[config.mk]
export PLATFORM = ihp-sg13g2
export DESIGN_NAME = approx_mul_seq_ctrl
export DESIGN_NICKNAME = d
export VERILOG_FILES = /design/src/rtl/approx_mul_seq_ctrl.sv
export SDC_FILE = /design/constraint.sdc
export NUM_CORES = 1
export LEC_CHECK = 0
export ABC_AREA = 1
export BUFFER_PORTS_ARGS = -buffer_cell sg13g2_buf_2
export CORE_MARGIN = 25
export CORE_UTILIZATION = 55
export CTS_CLUSTER_SIZE = 8
export DETAILED_ROUTE_END_ITERATION = 12
export GPL_TIMING_DRIVEN = 0
export PLACE_DENSITY = 0.84
export SYNTH_ARGS = -nofsm -noshare
export SYNTH_HDL_FRONTEND = slang
export SYNTH_SLANG_ARGS = --single-unit
[constraint.sdc]
create_clock -name clk -period 7.75 [get_ports clk]
set_input_delay 0 -clock clk [delete_from_list [all_inputs] [get_ports clk]]
set_output_delay 0 -clock clk [all_outputs]
set_load 0.05 [all_outputs]
[src/rtl/approx_mul_seq_ctrl.sv]
// Sequencing controller for an external 8x8 approximate-multiplier half-adder array.
// Latches operands, then sums the array rows one per cycle into a saturated product.
module approx_mul_seq_ctrl #(
  parameter int W         = 8,
  parameter int NUM_ROWS  = 4,
  parameter int ROW_SHIFT = 2,
  parameter int ACC_W     = 17
) (
  input  logic                  clk,
  input  logic                  rst_n,
  input  logic                  in_valid,
  output logic                  in_ready,
  input  logic [W-1:0]          in_x,
  input  logic [W-1:0]          in_y,
  output logic [W-1:0]          arr_x,
  output logic [W-1:0]          arr_y,
  input  logic [NUM_ROWS*7-1:0] arr_b,
  input  logic [NUM_ROWS*9-1:0] arr_t,
  output logic                  out_valid,
  input  logic                  out_ready,
  output logic [2*W-1:0]        out_product,
  output logic                  out_ovf,
  output logic                  busy
);

  localparam int ROW_W = (NUM_ROWS > 1) ? $clog2(NUM_ROWS) : 1;
  // b bits sit two columns above t bits within a row
  localparam int B_OFS = 2;

  typedef enum logic [1:0] {S_IDLE, S_ACC, S_DONE} state_t;

  state_t             r_state;
  state_t             w_state_next;
  logic [ROW_W-1:0]   r_row;
  logic [ACC_W-1:0]   r_acc;
  logic [W-1:0]       r_arr_x;
  logic [W-1:0]       r_arr_y;
  logic [2*W-1:0]     r_product;
  logic               r_ovf;

  logic               w_accept;
  logic               w_last_row;
  logic [6:0]         w_b_rows [NUM_ROWS];
  logic [8:0]         w_t_rows [NUM_ROWS];
  logic [ACC_W-1:0]   w_row_base;
  logic [ACC_W-1:0]   w_row_val;
  logic [ACC_W-1:0]   w_acc_sum;

  for (genvar gi = 0; gi < NUM_ROWS; gi++) begin : g_rows
    assign w_b_rows[gi] = arr_b[7*gi +: 7];
    assign w_t_rows[gi] = arr_t[9*gi +: 9];
  end

  assign w_row_base = ACC_W'(w_t_rows[r_row]) + (ACC_W'(w_b_rows[r_row]) << B_OFS);
  assign w_row_val  = w_row_base << (ROW_SHIFT * r_row);
  assign w_acc_sum  = r_acc + w_row_val;
  assign w_last_row = (r_row == ROW_W'(NUM_ROWS - 1));

  always_ff @(posedge clk or negedge rst_n) begin
    if (!rst_n) begin
      r_state <= S_IDLE;
    end else begin
      r_state <= w_state_next;
    end
  end

  always_comb begin
    w_state_next = r_state;
    w_accept     = 1'b0;
    case (r_state)
      S_IDLE: begin
        if (in_valid) begin
          w_accept     = 1'b1;
          w_state_next = S_ACC;
        end
      end
      S_ACC: begin
        if (w_last_row) w_state_next = S_DONE;
      end
      S_DONE: begin
        if (out_ready) w_state_next = S_IDLE;
      end
      default: w_state_next = S_IDLE;
    endcase
  end

  always_ff @(posedge clk or negedge rst_n) begin
    if (!rst_n) begin
      r_row     <= '0;
      r_acc     <= '0;
      r_arr_x   <= '0;
      r_arr_y   <= '0;
      r_product <= '0;
      r_ovf     <= 1'b0;
    end else if (w_accept) begin
      r_arr_x <= in_x;
      r_arr_y <= in_y;
      r_acc   <= '0;
      r_row   <= '0;
    end else if (r_state == S_ACC) begin
      r_acc <= w_acc_sum;
      r_row <= r_row + ROW_W'(1);
      // Product is captured with the final row so it is already stable in DONE
      if (w_last_row) begin
        r_product <= w_acc_sum[ACC_W-1] ? '1 : w_acc_sum[2*W-1:0];
        r_ovf     <= w_acc_sum[ACC_W-1];
      end
    end
  end

  assign in_ready    = (r_state == S_IDLE);
  assign out_valid   = (r_state == S_DONE);
  assign busy        = (r_state != S_IDLE);
  assign arr_x       = r_arr_x;
  assign arr_y       = r_arr_y;
  assign out_product = r_product;
  assign out_ovf     = r_ovf;

endmodule

==> results of run 1 <==
==> layer usage <==
metal / part of all wire / up-vias / GRT usage
Metal1: - / 2001 / -
Metal2: 0.55 / 1766 / 0.2568
Metal3: 0.39 / 166 / 0.1345
Metal4: 0.060 / 0 / 0.004512
Metal5: 0 / - / 0
==> stage by stage <==
step           cells  hold WS, ps  utilization
2_1_floorplan    491        97.01            -
3_3_place_gp     610        190.1       0.6518
6_report         667        85.07       0.7033
5_1_grt          667        77.27       0.7033
3_5_place_dp     639        192.7       0.6690
4_1_cts          667        76.58       0.7033
==> tightest hold or removal path: cells and delay by family <==
family | cells | cell delay, ps
buf+inv | 2 | 140
mux | 1 | 130
simple gates | 1 | 30
==> cells in the final DEF (no fill, tap or decap) <==
| cell | synthesis | routed |
|---|---|---|
| inv_2 | 1 | 1 |
| dlygate4sd3_1 | 0 | 17 |
| xnor2_1 | 11 | 11 |
| inv_8 | 1 | 1 |
| buf_4 | 3 | 12 |
| mux2_1 | 16 | 16 |
| nand3_1 | 55 | 55 |
| nand2b_1 | 7 | 7 |
| nand2_1 | 99 | 99 |
| nor2b_1 | 18 | 18 |
| o21ai_1 | 25 | 25 |
| buf_1 | 9 | 38 |
| a22oi_1 | 16 | 16 |
| inv_4 | 1 | 1 |
| buf_16 | 3 | 3 |
| a21o_1 | 5 | 5 |
| nor2_1 | 43 | 43 |
| buf_8 | 4 | 4 |
| nor2_2 | 7 | 7 |
| inv_1 | 34 | 36 |
| a21oi_2 | 14 | 14 |
| dfrbpq_1 | 54 | 54 |
| a21oi_1 | 15 | 15 |
| buf_2 | 2 | 121 |
| nand2_2 | 36 | 36 |
| xor2_1 | 12 | 12 |
==> cell type report <==
class,instances,area [um^2]
repair buffers,165,1568
fillers,577,3622
multi-input cells,379,3652
plain buffers,21,357.4
flip-flops and latches,54,2645
inverters,37,221.4
clock inverters,2,10.89
clock buffers,9,130.6
==> how the worst min path moves through the flow <==
stage          startpoint                endpoint  slack, ps  cells after the start
6_report         in_valid    arr_x[7]$_DFFE_PN0P_         90                      4
5_1_grt          in_valid    arr_x[7]$_DFFE_PN0P_         80                      4
4_1_cts          arr_t[0]    r_acc[0]$_DFFE_PN0P_         80                      4
3_5_place_dp      in_x[5]    arr_x[5]$_DFFE_PN0P_        190                      2
3_3_place_gp    out_ready  r_state[1]$_DFFE_PN0P_        190                      3
2_1_floorplan       rst_n    arr_x[0]$_DFFE_PN0P_        100                      0
==> state kept, by name, summed over array words and instances (netlist names) <==
signal / flops
out_product: 16
out_ovf: 1
r_state: 2
arr_x: 8
arr_y: 8
r_acc: 17
r_row: 2
==> logic make-up (layout without fill, tap and decap cells) <==
kind of cell / count (synthesis) / in the layout / synth area share
AND/OR/NAND/NOR: 265 / 265 / 0.3235
buffers and inverters: 58 / 234 / 0.08418
flip-flops: 54 / 54 / 0.3847
AO/OA/AOI/OAI: 75 / 75 / 0.1168
multiplexers: 16 / 16 / 0.04222
XOR/XNOR: 23 / 23 / 0.04855
==> timing repair <==
item | 4_1_cts | 5_1_grt
hold buffers | 17 | 0
setup buffers | 0 | 0
endpoints found under the hold margin | 17 | 0
==> summary.md, run 1 <==
| Metric | Value |
|---|---|
| Status | finished clean |
| Final net count | 751 |
| Crit-path slowest cell | o21ai_1 |
| GRT Util Overall | 0.09519 |
| Critical Path Max Stage Delay | 280 ps |
| CTS resizes | 0 |
| Initial Utilization | 0.5633 |
| Core area | 0.01221 mm^2 |
| CP arrival | 3960 ps |
| Setup violators final | 0 |
| Hold Path Class | in2reg |
| Max-fanout violation count | 0 |
| WP buf/inv | 8 |
| Crit path launch | r_row[0]$_DFFE_PN0P_ |
| Maximum clock rate | 0.2591 GHz |
| FF-to-FF Start | r_row[0]$_DFFE_PN0P_ |
| Syn Nets | 575 |
| Vias | 3933 |
| # port buffers | 119 |
| Clk Latency, worst-skew pair | 240 ps |
| Die area | 0.02618 mm^2 |
| Levels on crit path | 32 |
| Share of cells above drive strength 1 | 0.2999 |
| TritonRoute pass-1 iters | 4 |
| Top-area cell type share of the netlist area | 0.3847 |
| Final Worst Setup Slack | 3890 ps |
| MaxCap Viol Count | 0 |
| Syn Area/Cell | 14.01 um^2 |
| Clock Pin Slew Worst Setup and Hold Paths | 60 ps |
| Synth unique cells | 25 |
| Die Width | 161.8 um |
| Commonest cells in the netlist | 99 x nand2_1, 55 x nand3_1, 54 x dfrbpq_1 |
| Pin count of the biggest net entering global routing | 9 |
| Pins Over Slew Limit | 0 |
| Synth area leader | dfrbpq_1 |
| Rows | 29 |
| H-tree levels | 3 |
| CTS buffer count | 9 |
| WL/cell | 27.78 um |
| CP endpoint | out_product[6]$_DFFE_PN0P_ |
| CTS tree | built |
| Hpwl dp | 14.33 mm |
| Cell family with most CP delay | simple AND/OR/NAND/NOR gates |
| Metal2 wire length | 10.21 mm |
| Wire length on Metal3 | 7.214 mm |
| Final Wtd Congestion | 0.5594 |
| Yosys warnings | 1 |
| Setup TNS | 0 ps |
| DRT iter0 DRCs | 209 |
| RSZ-0062 raised after global routing | no |
| Sink Count | 54 |
| Tcrit/Tclk final | 0.4980 |
| Crit path max fanout | 8 |
| Final Hold Fails | 0 |
| IO Count | 120 |
| Cell Area, Placed | 0.008167 mm^2 |
| Critical path type | reg2reg |
| Gate Count Post-Synth | 491 |
| Startpoint Class | flop |
| GR Overflow Total | 0 |
| CP Data Required Time | 7850 ps |
| Vias in the first global route | 3953 |
| WL final | 18.53 mm |
| Crit. End Element | flop |
| Synth-to-Final Area Change | 24.85% |
| Register area share after synthesis | 0.3847 |
| Slew Limit Headroom | 0.8816 |
| Synth Register Bits | 54 |
| Critical R2R Capture | out_product[6]$_DFFE_PN0P_ |
| Die height | 161.8 um |
| Well Taps | 0 |
| R2R Setup Slk | 3890 ps |
| ANT cells | 0 |
| Ys flop type | dfrbpq_1 |
| Worst clock skew | 16.04 ps |
| Max clock buf depth | 2 |
| Initial antenna violation count | 0 |
| Pre-CTS WS | 3948 ps |
| First-pass GRT wire length | 27.76 mm |
| Metal4 wire length | 1.111 mm |
| Synthesized area | 0.006877 mm^2 |
| Post-route DRC | 0 |
| Top cells by area, synth | dfrbpq_1 38%, nand2_1 10%, nand3_1 7.3%, nand2_2 5.7%, nor2_1 4.5% |
| Most numerous cell in the Yosys netlist | nand2_1 |
| Most used cell, CP | nand2_2 |
| DR vias/cell | 5.897 |
| Post-route ant nets | 0 |
| Crit path time final | 3860 ps |
| Slew @ Worst Pin | 296.9 ps |
| Fin area | 0.008586 mm^2 |
| R2R cell count | 32 |
| Clock Tree Root | buf_4 |
Power of run 1 is not shown: default switching activity piles up to over one toggle a cycle in this logic, so the estimate is an artifact.
==> run 2, diff against run 1 <==
CORE_UTILIZATION = 54   (was 55)
PLACE_DENSITY = 0.82   (was 0.84)
clock period = 4 ns   (was 7.75 ns; I/O delays follow)
==> run 2 against run 1 <==
- die area rose by 1.3%
- non-clock buffer count rose by 3
- global-route usage fell by 0.52 points
- register-to-register slack got worse by 3600 ps
- cell area rose by 0.30%
- fmax rose by 5.3%
- clock-buffer cell count did not move
- setup slack got worse by 3600 ps
- sequential cell count did not move
- largest cell class unchanged
==> summary.md, run 2 (same netlist as run 1, synthesis figures left out) <==
| Metric | Value |
|---|---|
| Status | finished clean |
| Clock Tree Root | buf_4 |
| Die height | 162.8 um (+0.64%) |
| ANT cells | 0 (unchanged) |
| Hpwl dp | 14.42 mm (+0.65%) |
| Slew @ Worst Pin | 293.6 ps (-3.264 ps) |
| R2R cell count | 34 (+6.3%) |
| Maximum clock rate | 0.2729 GHz (+5.3%) |
| Cell Area, Placed | 0.008174 mm^2 (about the same) |
| Fin area | 0.008611 mm^2 (+0.30%) |
| RSZ-0062 raised after global routing | no |
| Synth-to-Final Area Change | 25.22% |
| Core Util, Final | 0.6994 (-0.003948) |
| Max reg flops | 17 (unchanged) |
| Critical R2R Capture | out_product[12]$_DFFE_PN0P_ |
| MaxCap Viol Count | 0 (unchanged) |
| Most used cell, CP | nand2_2 |
| Worst clock skew | 5.072 ps (-10.97 ps) |
| Critical path type | reg2reg |
| WP buf/inv | 9 (+1) |
| Vias | 3930 (-0.076%) |
| Pins Over Slew Limit | 0 (unchanged) |
| CP Data Required Time | 4110 ps (-3740 ps) |
| Clk Latency, worst-skew pair | 240 ps (about the same) |
| WL/cell | 26.45 um (-4.8%) |
| Final Wtd Congestion | 0.5814 (+3.9%) |
| Vias in the first global route | 3836 (-3.0%) |
| Max-fanout violation count | 0 (unchanged) |
| Crit path launch | r_row[0]$_DFFE_PN0P_ |
| FF-to-FF Start | r_row[0]$_DFFE_PN0P_ |
| Hold Path Class | in2reg |
| Post-route ant nets | 0 (unchanged) |
| Commonest non-fill, non-tap cell in the layout | buf_2 |
| Setup TNS | 0 ps (unchanged) |
| Core area | 0.01231 mm^2 (+0.86%) |
| Post-route DRC | 0 (unchanged) |
| CP arrival | 3780 ps (-180 ps) |
| Fillers | 610 (+5.7%) |
| Reg with most FFs | r_acc |
| IO Count | 120 (unchanged) |
| TritonRoute pass-1 iters | 4 (unchanged) |
| GR Overflow Total | 0 (unchanged) |
| Clock Pin Slew Worst Setup and Hold Paths | 50 ps (about the same) |
| Crit path time final | 3664 ps (-195.5 ps) |
| Tcrit/Tclk final | 0.9160 (+0.4180) |
| Final net count | 754 (+0.40%) |
| Critical Path Max Stage Delay | 210 ps (-70 ps) |
| DR vias/cell | 5.866 (-0.52%) |
| CTS tree | built |
| Setup violators final | 0 (unchanged) |
| DRT iter0 DRCs | 247 (+18%) |
| Well Taps | 0 (unchanged) |
| H-tree levels | 3 (unchanged) |
| Crit-path slowest cell | dfrbpq_1 |
| Levels on crit path | 34 (+6.3%) |
| Sink Count | 54 (unchanged) |
| Final Hold Fails | 0 (unchanged) |
| Share of cells above drive strength 1 | 0.3015 (+0.001642) |
| # port buffers | 119 (unchanged) |
| Most frequent cells in the layout | 123 x buf_2, 99 x nand2_1, 55 x nand3_1 |
| Slew Limit Headroom | 0.8829 (+0.001302) |
| Hold depth | 4 (unchanged) |
| Initial antenna violation count | 0 (unchanged) |
| Startpoint Class | flop |
| Cell family with most CP delay | simple AND/OR/NAND/NOR gates |
| Pin count of the biggest net entering global routing | 9 (unchanged) |
| GRT Util Overall | 0.09000 (-0.005183) |
| Die Width | 162.8 um (+0.64%) |
| CTS buffer count | 9 (unchanged) |
| Max clock buf depth | 2 (unchanged) |
| Rows | 29 (unchanged) |
| Min-delay src | arr_t[0] |
| Die area | 0.02652 mm^2 (+1.3%) |
| WL final | 17.72 mm (-4.4%) |
| First-pass GRT wire length | 26.65 mm (-4.0%) |
| Crit path max fanout | 8 (unchanged) |
| Crit. End Element | flop |
| Initial Utilization | 0.5585 (-0.004815) |
| R2R Setup Slk | 340 ps (-3550 ps) |
| CP endpoint | out_product[12]$_DFFE_PN0P_ |
run 2: cell types whose count changed in the layout (fill, tap and decap cells not counted):
cell   previous run  this run
buf_2           121       123
buf_1            38        39
run 2: area by class of cell:
cell class	count	area (um^2)	area share
inverter	37	221.4	0.02571
multi-input combinational	379	3652	0.4241
sequential	54	2645	0.3072
clock inverter	2	10.89	0.001264
timing repair buffer	168	1593	0.1850
clock buffer	9	130.6	0.01517
buffer	21	357.4	0.04151
run 2: worst register-to-register path, delay by kind of cell (launching register included):
family,cells,stage delay (ps)
compound gates,6,720
buf+inv,9,1230
flops,1,210
simple gates,19,1400
run 2: repair_timing:
| action | 4_1_cts | 5_1_grt |
|---|---|---|
| resized for setup | 0 | 1 |
| endpoints found under the setup margin | 0 | 8 |
| hold buffers | 17 | 0 |
| setup buffers | 0 | 2 |
| hold endpoints to repair | 17 | 0 |
run 2: how the worst min path moves through the flow:
stage | slack (ps) | end
floorplan | 100 | arr_x[0]$_DFFE_PN0P_
global placement | 190 | r_state[1]$_DFFE_PN0P_
detailed placement | 190 | arr_y[1]$_DFFE_PN0P_
CTS | 70 | r_acc[0]$_DFFE_PN0P_
global route | 70 | r_acc[0]$_DFFE_PN0P_
finish | 80 | r_acc[0]$_DFFE_PN0P_
run 2: layer usage:
metal   share of wire  wire (um)  GRT usage  up-vias
Metal4          0.042        739  0.0001716        2
Metal3           0.41       7235     0.1308      151
Metal2           0.55       9747     0.2418     1777
Metal1              -          -          -     2000
Metal5              0          0          0        -
run 2: stage by stage:
step           cells  setup slack (ps)  hold slack, ps
3_3_place_gp     610              1201           189.4
3_5_place_dp     640             158.4           193.4
6_report         670             335.9           81.22
5_1_grt          670             54.34           73.72
2_1_floorplan    491              1472           97.01
4_1_cts          668             109.4           67.54
Power of run 2 is left out for the same reason.
==> run 3, diff against run 2 <==
CTS_BUF_LIST = sg13g2_buf_16   (was unset)
==> run 3 against run 2 <==
- sequential share of layout area unchanged
- wire length is 2.1% lower
- critical path depth decreased by 1
- setup slack got worse by 26 ps
- non-clock buffer count down 17
- critical endpoint unchanged
==> summary.md, run 3 (same netlist as run 1, synthesis figures left out) <==
| Metric | Value |
|---|---|
| Final Wtd Congestion | 0.5814 (unchanged) |
| Well Taps | 0 (unchanged) |
| CTS tree | built |
| CP Data Required Time | 4040 ps (-70 ps) |
| GR Overflow Total | 0 (unchanged) |
| Vias in the first global route | 3780 (-1.5%) |
| Clk Latency, worst-skew pair | 160 ps (-80 ps) |
| First-pass GRT wire length | 26.07 mm (-2.2%) |
| Die Width | 162.8 um (unchanged) |
| Maximum clock rate | 0.2710 GHz (-0.71%) |
| WL/cell | 26.56 um (+0.40%) |
| Hold depth | 2 (-2) |
| Status | finished clean |
| Crit path max fanout | 8 (unchanged) |
| ANT cells | 0 (unchanged) |
| Clock Pin Slew Worst Setup and Hold Paths | 20 ps (-30 ps) |
| Clock Tree Root | buf_16 |
| Crit-path slowest cell | buf_1 |
| Vias | 3873 (-1.5%) |
| Crit. End Element | flop |
| Reg with most FFs | r_acc |
| Cells after DPL | 640 (unchanged) |
| Max clock buf depth | 2 (unchanged) |
| MaxCap Viol Count | 0 (unchanged) |
| Core area | 0.01231 mm^2 (unchanged) |
| Most used cell, CP | nand2_2 |
| Wire length on Metal3 | 7.035 mm (-2.8%) |
| Critical path type | reg2reg |
| Post-route ant nets | 0 (unchanged) |
| Critical Path Max Stage Delay | 210 ps (about the same) |
| Pin count of the biggest net entering global routing | 9 (unchanged) |
| Initial Utilization | 0.5585 (unchanged) |
| Share of cells above drive strength 1 | 0.3093 (+0.007849) |
| WL final | 17.34 mm (-2.1%) |
| Initial antenna violation count | 0 (unchanged) |
| Startpoint Class | flop |
| DRT iter0 DRCs | 259 (+4.9%) |
| Core Util, Final | 0.6994 (unchanged) |
| Commonest non-fill, non-tap cell in the layout | buf_2 |
| Sink Count | 54 (unchanged) |
| RSZ-0062 raised after global routing | no |
| Final hold slack | 30.37 ps (-50.85 ps) |
| Setup violators final | 0 (unchanged) |
| Die area | 0.02652 mm^2 (unchanged) |
| Worst clock skew | 2.047 ps (-3.024 ps) |
| Die height | 162.8 um (unchanged) |
| Metal2 wire length | 9.378 mm (-3.8%) |
| CP arrival | 3730 ps (-50 ps) |
| Hold-fix buffers, CTS | 0 (-17) |
| DR vias/cell | 5.931 (+1.1%) |
| Most frequent cells in the layout | 123 x buf_2, 99 x nand2_1, 55 x nand3_1 |
| Slew Limit Headroom | 0.8819 (-0.001027) |
| Final Hold Fails | 0 (unchanged) |
| R2R cell count | 33 (-2.9%) |
| CTS buffer count | 9 (unchanged) |
| Hpwl dp | 14.42 mm (unchanged) |
| TritonRoute pass-1 iters | 4 (unchanged) |
| Synth-to-Final Area Change | 25.22% (unchanged) |
| Slew @ Worst Pin | 296.2 ps (+2.575 ps) |
| Max-fanout violation count | 0 (unchanged) |
| Metal4 wire length | 899 um (+22%) |
| Post-route DRC | 0 (unchanged) |
| # port buffers | 119 (unchanged) |
| Max reg flops | 17 (unchanged) |
| Setup TNS | 0 ps (unchanged) |
| Pins Over Slew Limit | 0 (unchanged) |
| Rows | 29 (unchanged) |
| GRT Util Overall | 0.08786 (-0.002141) |
| Hold Path Class | in2reg |
| IO Count | 120 (unchanged) |
| Tcrit/Tclk final | 0.9226 (+0.006575) |
| H-tree levels | 3 (unchanged) |
| Post-Layout Cell Count | 653 (-2.5%) |
| Final net count | 737 (-2.3%) |
| Crit path time final | 3690 ps (+26.30 ps) |
[run 3: changes by cell type in the layout (fill, tap and decap cells not counted)]
cell	before	now
dlygate4sd3_1	17	0
buf_16	3	12
buf_4	12	3
[run 3: per-layer routing]
layer   global-route usage  vias to the layer above  share of wire
Metal5                   0                        -         0.0016
Metal4            0.001373                        2          0.052
Metal3              0.1268                      171           0.41
Metal2              0.2360                     1729           0.54
Metal1                   -                     1971              -
[run 3: final cells by class]
type	instances	area, um^2
Fill cell	620	3701
Multi-Input combinational cell	379	3652
Sequential cell	54	2645
Timing Repair Buffer	151	1315
Clock buffer	9	408.2
Buffer	21	357.4
Inverter	37	221.4
Clock inverter	2	10.89
[run 3: critical path: cells and delay by family (launching register included)]
kind                   cells  cell delay (ps)
AOI/OAI and AO/OA          6              730
buffers and inverters      9             1250
DFF                        1              200
and+or+nand+nor           18             1390
[run 3: path summary, 6_finish.rpt]
kind                                 startpoint                           to  slack [ps]
setup / recovery           r_row[0]$_DFFE_PN0P_  out_product[12]$_DFFE_PN0P_         310
hold / removal                          in_y[1]         arr_y[1]$_DFFE_PN0P_          30
setup reg to reg           r_row[0]$_DFFE_PN0P_  out_product[12]$_DFFE_PN0P_         310
hold reg to reg             out_ovf$_DFFE_PN0P_          out_ovf$_DFFE_PN0P_         310
max in group asynchronous                 rst_n         r_acc[9]$_DFFE_PN0P_        3330
min in group asynchronous                 rst_n       r_state[1]$_DFFE_PN0P_         270
[run 3: repair_timing]
action / 4_1_cts / 5_1_grt
gates resized for setup: 0 / 1
endpoints found under the setup margin: 0 / 8
setup buffers: 0 / 2
[run 3: metrics by stage]
step           setup WS (ps)  area (um^2)
6_report               309.6         8611
2_1_floorplan           1472         6877
5_1_grt                62.33         8611
3_5_place_dp           158.4         8174
4_1_cts                110.6         8593
3_3_place_gp            1201         7956
Power of run 3 is left out for the same reason.
